## src/rtl/switch_debouncer_if.sv

```systemverilog
// Switch-conditioning bundle: raw switch levels in, debounced levels, edge pulses,
// sampling tick and transition count out.
interface switch_debouncer_if #(
    parameter int unsigned NUM_SW = 18
);
    logic [NUM_SW-1:0] SWITCH_I;
    logic [NUM_SW-1:0] SWITCH_DB_O;
    logic [NUM_SW-1:0] SWITCH_RISE_O;
    logic [NUM_SW-1:0] SWITCH_FALL_O;
    logic              TICK_O;
    logic [7:0]        CHANGE_COUNT_O;

    // Board/consumer side: drives raw switches, reads conditioned results.
    modport master (
        output SWITCH_I,
        input  SWITCH_DB_O,
        input  SWITCH_RISE_O,
        input  SWITCH_FALL_O,
        input  TICK_O,
        input  CHANGE_COUNT_O
    );

    // Debouncer side.
    modport slave (
        input  SWITCH_I,
        output SWITCH_DB_O,
        output SWITCH_RISE_O,
        output SWITCH_FALL_O,
        output TICK_O,
        output CHANGE_COUNT_O
    );
endinterface

```

## src/rtl/switch_debouncer.sv

```systemverilog
// Synchronises and debounces NUM_SW raw switches on a shared sampling tick, producing
// clean levels, one-cycle rise/fall pulses and a modulo-256 transition count.
module switch_debouncer #(
    parameter int unsigned NUM_SW       = 18,
    parameter int unsigned TICK_DIV     = 50000,
    parameter int unsigned STABLE_TICKS = 4
) (
    input  logic               CLOCK_50_I,
    input  logic               RESET_I,
    switch_debouncer_if.slave  sw
);
    localparam int unsigned PRESC_W = (TICK_DIV > 1) ? $clog2(TICK_DIV) : 1;
    localparam int unsigned CNT_W   = (STABLE_TICKS > 1) ? $clog2(STABLE_TICKS + 1) : 1;
    localparam logic [PRESC_W-1:0] TICK_LAST = PRESC_W'(TICK_DIV - 1);
    localparam logic [CNT_W-1:0]   CNT_LAST  = CNT_W'(STABLE_TICKS - 1);

    logic [NUM_SW-1:0]  sync1_q;
    logic [NUM_SW-1:0]  sync2_q;
    logic [PRESC_W-1:0] presc_q;
    logic [PRESC_W-1:0] presc_nxt;
    logic               tick;
    logic               tick_q;
    logic               tick_nxt;
    logic [CNT_W-1:0]   cnt_q   [NUM_SW];
    logic [CNT_W-1:0]   cnt_nxt [NUM_SW];
    logic [NUM_SW-1:0]  db_q;
    logic [NUM_SW-1:0]  db_nxt;
    logic [NUM_SW-1:0]  rise_q;
    logic [NUM_SW-1:0]  fall_q;
    logic [7:0]         count_q;
    logic [7:0]         edge_pop;

    assign tick = (presc_q == TICK_LAST);

    // Prescaler and per-bit stability counters; db only moves on tick cycles.
    always_comb begin
        presc_nxt = tick ? '0 : presc_q + PRESC_W'(1);
        tick_nxt  = (presc_nxt == TICK_LAST);
        db_nxt    = db_q;
        cnt_nxt   = cnt_q;
        if (tick) begin
            for (int i = 0; i < int'(NUM_SW); i++) begin
                if (sync2_q[i] == db_q[i]) begin
                    cnt_nxt[i] = '0;
                end else if (cnt_q[i] == CNT_LAST) begin
                    db_nxt[i]  = sync2_q[i];
                    cnt_nxt[i] = '0;
                end else begin
                    cnt_nxt[i] = cnt_q[i] + CNT_W'(1);
                end
            end
        end
    end

    // Number of bits that produced a pulse in the current cycle.
    always_comb begin
        edge_pop = '0;
        for (int i = 0; i < int'(NUM_SW); i++) begin
            edge_pop = edge_pop + 8'(rise_q[i] | fall_q[i]);
        end
    end

    // Pulses are computed from the next db so they line up with the new level.
    always_ff @(posedge CLOCK_50_I) begin
        if (RESET_I) begin
            sync1_q <= '0;
            sync2_q <= '0;
            presc_q <= '0;
            tick_q  <= 1'b0;
            cnt_q   <= '{default: '0};
            db_q    <= '0;
            rise_q  <= '0;
            fall_q  <= '0;
            count_q <= '0;
        end else begin
            sync1_q <= sw.SWITCH_I;
            sync2_q <= sync1_q;
            presc_q <= presc_nxt;
            tick_q  <= tick_nxt;
            cnt_q   <= cnt_nxt;
            db_q    <= db_nxt;
            rise_q  <= db_nxt & ~db_q;
            fall_q  <= ~db_nxt & db_q;
            count_q <= count_q + edge_pop;
        end
    end

    assign sw.SWITCH_DB_O    = db_q;
    assign sw.SWITCH_RISE_O  = rise_q;
    assign sw.SWITCH_FALL_O  = fall_q;
    assign sw.TICK_O         = tick_q;
    assign sw.CHANGE_COUNT_O = count_q;
endmodule

```

## src/flat_wrapper.sv

```systemverilog
// flat-port wrapper written by rule: the top's interface ports become plain ports
module switch_debouncer_flat 
#(
    parameter int unsigned NUM_SW       = 18,
    parameter int unsigned TICK_DIV     = 50000,
    parameter int unsigned STABLE_TICKS = 4
)
  (CLOCK_50_I, RESET_I, sw_SWITCH_I, sw_SWITCH_DB_O, sw_SWITCH_RISE_O, sw_SWITCH_FALL_O, sw_TICK_O, sw_CHANGE_COUNT_O);
  switch_debouncer_if #(.NUM_SW(NUM_SW)) sw_i ();
  input  logic CLOCK_50_I;
  input  logic RESET_I;
  input wire logic [$bits(sw_i.SWITCH_I)-1:0] sw_SWITCH_I;
  output wire logic [$bits(sw_i.SWITCH_DB_O)-1:0] sw_SWITCH_DB_O;
  output wire logic [$bits(sw_i.SWITCH_RISE_O)-1:0] sw_SWITCH_RISE_O;
  output wire logic [$bits(sw_i.SWITCH_FALL_O)-1:0] sw_SWITCH_FALL_O;
  output wire logic [$bits(sw_i.TICK_O)-1:0] sw_TICK_O;
  output wire logic [$bits(sw_i.CHANGE_COUNT_O)-1:0] sw_CHANGE_COUNT_O;
  assign sw_i.SWITCH_I = sw_SWITCH_I;
  assign sw_SWITCH_DB_O = sw_i.SWITCH_DB_O;
  assign sw_SWITCH_RISE_O = sw_i.SWITCH_RISE_O;
  assign sw_SWITCH_FALL_O = sw_i.SWITCH_FALL_O;
  assign sw_TICK_O = sw_i.TICK_O;
  assign sw_CHANGE_COUNT_O = sw_i.CHANGE_COUNT_O;
  switch_debouncer #(.NUM_SW(NUM_SW), .TICK_DIV(TICK_DIV), .STABLE_TICKS(STABLE_TICKS)) u_core (.CLOCK_50_I(CLOCK_50_I), .RESET_I(RESET_I), .sw(sw_i));
endmodule
```

## config.mk

```make
export PLATFORM = asap7
export DESIGN_NAME = switch_debouncer_flat
export DESIGN_NICKNAME = d
export VERILOG_FILES = /design/src/rtl/switch_debouncer_if.sv /design/src/rtl/switch_debouncer.sv /design/src/flat_wrapper.sv
export SDC_FILE = /design/constraint.sdc
export NUM_CORES = 1
export LEC_CHECK = 0
export ABC_CLOCK_PERIOD_IN_PS = 830
export BUFFER_PORTS_ARGS = -buffer_cell BUFx2_ASAP7_75t_R
export CAP_MARGIN = 25
export CORE_ASPECT_RATIO = 0.8
export CORE_MARGIN = 1
export CORE_UTILIZATION = 59
export CORNER = TC
export DETAILED_ROUTE_END_ITERATION = 12
export MAX_ROUTING_LAYER = M5
export PLACE_DENSITY = 0.81
export SLEW_MARGIN = 20
export SYNTH_ARGS = -nofsm -noshare
export SYNTH_HDL_FRONTEND = slang
export SYNTH_SLANG_ARGS = --single-unit
```

## constraint.sdc

```tcl
# times in ps, capacitances in fF
create_clock -name CLOCK_50_I -period 830 [get_ports CLOCK_50_I]
set_input_delay 41.5 -clock CLOCK_50_I [delete_from_list [all_inputs] [get_ports CLOCK_50_I]]
set_output_delay 41.5 -clock CLOCK_50_I [all_outputs]
set_load 0.5 [all_outputs]
```

# Word-level counts from Yosys, hierarchy flattened
# Cells that the tools add are included.
# classes
n_addsub,37
eq_ne,38
mux,74
bitwise,22
# op_table
operator,count
$add 8x8->8,18
$mux 3,36
$add 3x1->3 const B,18
$eq 3x2->1 const B,18
$and 18x18->18,2
$mux 1,36
$not 18->18,2
$eq 16x16->1 const B,2
$eq 1x1->1,18
$mux 18,1
$or 1x1->1,18
$add 16x1->16 const B,1
$mux 16,1
# totals
regBits,169
input_bits,20
output_inout_bits,63
word_cells,197

# Longest topological paths before layout
# Gate-level depths: netlist of the first run.
# depth
ltp_word,19
ltp_mapped,20
ltp_nobuf,20

# Least setup slack after synthesis of the first run
# Ideal clock, no wire load.
# synth_path
path_type,reg-to-reg
startpoint,reg u_core.rise_q[12] (netlist: u_core.sw.SWITCH_RISE_O[12])
endpoint,reg u_core.count_q[4] (netlist: u_core.sw.CHANGE_COUNT_O[4])
setup_ps,17.8
t_arrival_ps,652.1
required_time_ps,812.2
setup_slack_ps,160.1
stages_incl_launch_ff,20
n_path_buf,0
period_less_slack_ps,669.9
path_cell_list,DFFHQNx1 AND2x2 FAx1 INVx1 FAx1 FAx1 INVx1 FAx1 INVx1 FAx1 INVx1 FAx1 INVx1 FAx1 INVx1 NAND2x1 AND3x1 OA33x2 AND3x1 OA21x2
# synth_between
elab_chain_cells,8
# synth_rtl
item,line_no,source
start: declaration,switch_debouncer.sv:28,logic [NUM_SW-1:0] rise_q;
start signal: assignment,switch_debouncer.sv:82,rise_q <= db_nxt & ~db_q;
$or 1x1->1,switch_debouncer.sv:59,edge_pop = edge_pop + 8'(rise_q[i] | fall_q[i]);
$add 8x8->8 (6 in series),switch_debouncer.sv:59,
$add 8x8->8,switch_debouncer.sv:84,count_q <= count_q + edge_pop;
end signal: assignment,switch_debouncer.sv:84,
end: declaration,switch_debouncer.sv:30,logic [7:0] count_q;
# No other way between the ends.
# A chain may end at the register's enable or synchronous reset.

# Final worst setup path of the first run
# layout_path
startpoint,reg u_core.rise_q[10] (netlist: u_core.sw.SWITCH_RISE_O[10])
endpoint,reg u_core.count_q[4] (netlist: u_core.sw.CHANGE_COUNT_O[4])
# layout_between
elab_chain_cells,10
# layout_rtl
item,line_no
$or 1x1->1,switch_debouncer.sv:59
$add 8x8->8 (8 in series),switch_debouncer.sv:59
$add 8x8->8,switch_debouncer.sv:84
# No other way between the ends.

==> results of run 1 <==
==> metal layers <==
metal / vias to the layer above / share of wire (%) / GRT usage, %
M7: - / 0 / -
M4: 66 / 8.6 / 3.03
M3: 348 / 49 / 18.6
M6: 0 / 0 / -
M2: 3634 / 40 / 21.8
M1: 2797 / - / -
M5: 0 / 2.4 / 2.11
==> Yosys cell counts <==
library cell    n  area (um2)
AOI21x1         3       0.350
AND2x2         49        4.29
BUFx6f          1       0.146
BUFx2          28        2.04
AOI211x1        3       0.525
MAJx2           2       0.262
OA211x2        20        2.33
INVx1         142        6.21
OR5x1           2       0.233
AND5x1          1       0.117
AO33x2          1       0.146
FAx1           13        2.65
NAND2x1        43        3.76
OR3x1           9       0.787
AND4x1         39        3.98
AND3x1         53        4.64
AND4x2          1       0.117
AND2x4          1       0.146
OA22x2          1       0.146
DFFHQNx1      169        49.3
OAI21x1        26        3.03
NAND3x1         1       0.160
OR2x2           7       0.612
OA21x2         23        2.35
OR2x4           1       0.117
OA33x2          1       0.146
OR4x2           5       0.583
NOR2x1         61        5.34
XNOR2x2        12        1.92
AO21x1         59        5.16
OR4x1           4       0.408
NOR3x1          1       0.160
XOR2x2         25        4.01
==> cells by family (layout without fill, tap and decap cells) <==
logic type | after synthesis | count (layout)
AND/OR/NAND/NOR | 278 | 278
buffers and inverters | 171 | 294
flip-flops | 169 | 169
AO/OA/AOI/OAI | 137 | 137
XOR/XNOR | 37 | 37
adder cells (fa/ha/maj) | 15 | 15
==> worst paths after layout <==
check / from / endpoint / slack (ps) / cells past startpoint
worst max-delay path: u_core.sw.SWITCH_RISE_O[10] / u_core.sw.CHANGE_COUNT_O[4] / 94 / 19
worst min-delay path: sw_SWITCH_I[4] / u_core.sync1_q[4] / 8 / 4
worst max register to register: u_core.sw.SWITCH_RISE_O[10] / u_core.sw.CHANGE_COUNT_O[4] / 94 / 19
worst min register to register: u_core.sync1_q[3] / u_core.sync2_q[3] / 44 / 1
==> critical path, stage by stage (launching register included) <==
cell and delay, ps:
DFFHQNx1 55, AND2x2 28, FAx1 66, INVx1 26, FAx1 62, FAx1 48
INVx1 19, FAx1 71, INVx1 18, FAx1 53, INVx1 19, FAx1 45
INVx1 25, FAx1 26, INVx1 28, NAND2x1 21, AND3x1 29, OA33x2 32
AND3x1 26, OA21x2 21
==> stage by stage <==
step / hold slack [ps] / instance area [um2]
final: 8.07 / 122
after global routing: 4.29 / 122
after CTS: 6.68 / 122
after detailed placement: 49.1 / 113
after global placement: 49.0 / 113
after floorplan: 47.5 / 106
==> sequential cells by signal (all words and copies together), names as in the netlist <==
name / cells
u_core.sw.TICK_O: 1
u_core.sw.SWITCH_FALL_O: 18
u_core.sync2_q: 18
u_core.sw.SWITCH_RISE_O: 18
u_core.presc_q: 16
u_core.sync1_q: 18
u_core.sw.CHANGE_COUNT_O: 8
u_core.cnt_q: 54
u_core.sw.SWITCH_DB_O: 18
==> where the power goes <==
group	internal [uW]	switching, uW
clock	138	95.4
combinational	8.93	8.04
sequential	244	2.19
==> area by class of cell <==
| cell class | instances | area [um2] |
|---|---|---|
| inverters | 142 | 6.23 |
| well taps | 88 | 2.57 |
| fillers | 882 | 56.1 |
| clock buffers | 23 | 5.21 |
| clock inverters | 8 | 1.01 |
| repair buffers | 121 | 8.86 |
| multi-input cells | 467 | 48.5 |
| flip-flops and latches | 169 | 49.3 |
==> results.toml, run 1 <==
[yosys]
yosysSeqAreaShare_pct = 46.4
ys_types = 33
synth_area_um2 = 106
synth-xor-area-share_pct = 5.59
ys.warnings.count = 1
synth_compound_area_share_pct = 13.4
synth_comb_area_leader = "simple AND/OR/NAND/NOR gates"
synth-simple-area-share_pct = 24.0
ys_ff_latch = 169
synthCells = 807
synthAdderAreaFrac_pct = 2.75
avgSynthCellArea_um2 = 0.132
syn_nets = 840

[detailed_routing]
routedWlPerCell_um = 1.75
drt_first_iter_violations = 161
finalWirelength_um = 1780
num_vias = 6845
drtPass1Iterations = 4
wl_m4_um = 152
wl_m2_um = 709
drc = 0
ant_nets = 0
via_per_inst = 6.72
m3_length_um = 872

[cts]
htreeDepth = 4
cts_tree = "done"
holdBufCountCts = 36
clkTransAtPathRegs_ps = 19
cts_buffers = 17
cts_buffer_depth = 2
post-cts-setup-buffer-count = 0
root_buffer = "BUFx4"
clock-sinks = 169
clkLatencyLatePin_ps = 84
cts_resized = 0

[timing]
slew_headroom_pct = 47.6
fmax_mhz = 1360
slew_viol_final = 0
period_share_pct = 88.7
fin_crit_ps = 736
finClkSkew_ps = 5.80
fin_ws_ps = 94.2
worst_pin_slew_ps = 168
finalSetupViolCount = 0
rsz0062_at_grt = "false"
hold_viol_final = 0
tns_ps = 0

[pwr]
peakVddDrop_uv = 1890
p_leak_uw = 0.117
p_per_area_nw_per_um2 = 4080
finalPower_uw = 496

[grt]
grt_pass1_wl_um = 2890
grt_overflow = 0
grt_max_degree = 75
grt_pass1_vias = 6334
grt_usage_pct = 12.1

[floorplan]
rows = 44
die_h_um = 14.0
dieArea_um2 = 238
start_util_pct = 59.7
die_width_um = 17.0
core_area_um2 = 178
ioPinCount = 83

[setup_path]
cp_max_fo = 5
worstSetupPathType = "flop to flop"
worst_ep_arrival_time_ps = 805
worst_setup_path_start_kind = "flop"
end_kind = "flop"
crit_required_ps = 900

[job]
cap_violations = 0

[min_path]
hp-class = "input port to flop"

[placement]
dpl.hpwl_um = 1200
pre_cts_ws_ps = 98.9
place_congestion = 0.596
dp_cells = 951
port_buffers = 82

[layout]
layout.cells.non_filler = 1018
nets = 951
final_util_pct = 68.4
final_common_cell = "DFFHQNx1"
drive_above_1_share_pct = 32.5
layout_common_cells = "DFFHQNx1, INVx1, BUFx2, NOR2x1, AO21x1"
antenna_cells = 0
area_growth_pct = 14.6

[status]
status = "completed"
No activity file was read; power rests on OpenSTA's default activity.
==> inputs of run 2 (changes only) <==
--- a/config.mk
+++ b/config.mk
@@ -9,7 +9,7 @@
 export BUFFER_PORTS_ARGS = -buffer_cell BUFx2_ASAP7_75t_R
 export CAP_MARGIN = 25
 export CORE_ASPECT_RATIO = 0.8
-export CORE_MARGIN = 1
+export CORE_MARGIN = 0.75
 export CORE_UTILIZATION = 59
 export CORNER = TC
 export DETAILED_ROUTE_END_ITERATION = 12
==> results.toml, run 2 (synthesized netlist as in run 1, its figures left out) <==
[detailed_routing]
drt_first_iter_violations = 109
drtPass1Iterations = 3
drc = 0
finalWirelength_um = 1730
ant_nets = 0
num_vias = 6782
via_per_inst = 6.66
routedWlPerCell_um = 1.69

[pwr]
p_int_uw = 388
pwr-share-seq_pct = 49.8
p_clk_share_pct = 46.7
swShare_pct = 21.4
p_comb_share_pct = 3.4
p_leak_uw = 0.117
netSwitchingPower_uw = 106
peakVddDrop_uv = 1800
p_per_area_nw_per_um2 = 4060

[grt]
grt_overflow = 0
grt_max_degree = 75
grt_pass1_wl_um = 2820
grt_pass1_vias = 6347
grt_usage_pct = 12.9

[cts]
post-cts-setup-buffer-count = 0
cts_buffer_depth = 2
cts_buffers = 17
holdBufCountCts = 36
clkTransAtPathRegs_ps = 18
htreeDepth = 4
clkLatencyLatePin_ps = 86
cts_resized = 0
clock-sinks = 169
cts_tree = "done"
root_buffer = "BUFx4"

[timing]
tns_ps = 0
fmax_mhz = 1360
fin_ws_ps = 94.2
slew_headroom_pct = 38.5
finClkSkew_ps = 6.67
worst_pin_slew_ps = 197
hold_viol_final = 0
finalSetupViolCount = 0
slew_viol_final = 0
rsz0062_at_grt = "false"
fin_crit_ps = 736
period_share_pct = 88.6

[layout]
antenna_cells = 0
largest_reg_flops = 54
nets = 951
layout_common_cells = "DFFHQNx1, INVx1, BUFx2, NOR2x1, AO21x1"
final_util_pct = 68.4
top_register = "u_core.cnt_q"
drive_above_1_share_pct = 32.5
area_growth_pct = 14.5
final_common_cell = "DFFHQNx1"
fin_area_um2 = 122

[min_path]
hp-class = "input port to flop"
holdPathStages = 4

[setup_path]
worstSetupPathType = "flop to flop"
worst_setup_path_start_kind = "flop"
rr_worst_depth = 19
cp_max_fo = 5
worst_ep_arrival_time_ps = 808
crit_required_ps = 902
end_kind = "flop"

[floorplan]
die_width_um = 16.5
core_area_um2 = 178
ioPinCount = 83
die_h_um = 13.5
start_util_pct = 59.7
dieArea_um2 = 223
rows = 44

[placement]
post_dp_cell_area_um2 = 113
port_buffers = 82
pre_cts_ws_ps = 100
dpl.hpwl_um = 1140
place_congestion = 0.561

[job]
cap_violations = 0

[status]
status = "completed"
## run 2: worst max-delay path, cell delays in order, from the launching register on
cell and delay (ps):
DFFHQNx1 54, AND2x2 28, FAx1 64, INVx1 24, FAx1 67, FAx1 49
INVx1 19, FAx1 70, INVx1 18, FAx1 53, INVx1 19, FAx1 44
INVx1 25, FAx1 26, INVx1 27, NAND2x1 20, AND3x1 29, OA33x2 33
AND3x1 27, OA21x2 21
## run 2: through the flow
step                cells  hold WS, ps  power [uW]
floorplan             807         47.5         266
global placement      951         49.0         268
detailed placement    951         49.1         268
CTS                  1019         6.55         495
global route         1019         3.19         503
finish               1019         6.44         493
## run 2: final timing paths
| path | startpoint | end | slack [ps] |
|---|---|---|---|
| hold / removal | sw_SWITCH_I[16] | u_core.sync1_q[16] | 6 |
| setup / recovery | u_core.sw.SWITCH_RISE_O[12] | u_core.sw.CHANGE_COUNT_O[4] | 94 |
| hold reg to reg | u_core.sync1_q[13] | u_core.sync2_q[13] | 44 |
| setup reg to reg | u_core.sw.SWITCH_RISE_O[12] | u_core.sw.CHANGE_COUNT_O[4] | 94 |
## run 2: power groups by stage
stage          logic (uW)  clock network (uW)  registers [uW]
3_5_place_dp         14.2                   0             254
6_report             17.0                 230             246
5_1_grt              17.9                 239             245
2_1_floorplan        11.8                   0             254
4_1_cts              16.9                 232             246
3_3_place_gp         14.1                   0             254
## run 2: cell type report
cell class              count  area (um2)
fillers                   872        56.1
flip-flops and latches    169        49.3
multi-input cells         467        48.5
repair buffers            121        8.86
inverters                 142        6.23
clock buffers              24        5.13
well taps                  88        2.57
clock inverters             8        1.01
## run 2: per-layer routing
| layer | vias up | GRT usage (%) | routed length [um] |
|---|---|---|---|
| M1 | 2797 | - | - |
| M2 | 3587 | 23.4 | 714 |
| M3 | 329 | 19.3 | 821 |
| M4 | 69 | 3.15 | 142 |
| M5 | 0 | 2.57 | 49 |
| M6 | 0 | - | 0 |
| M7 | - | - | 0 |
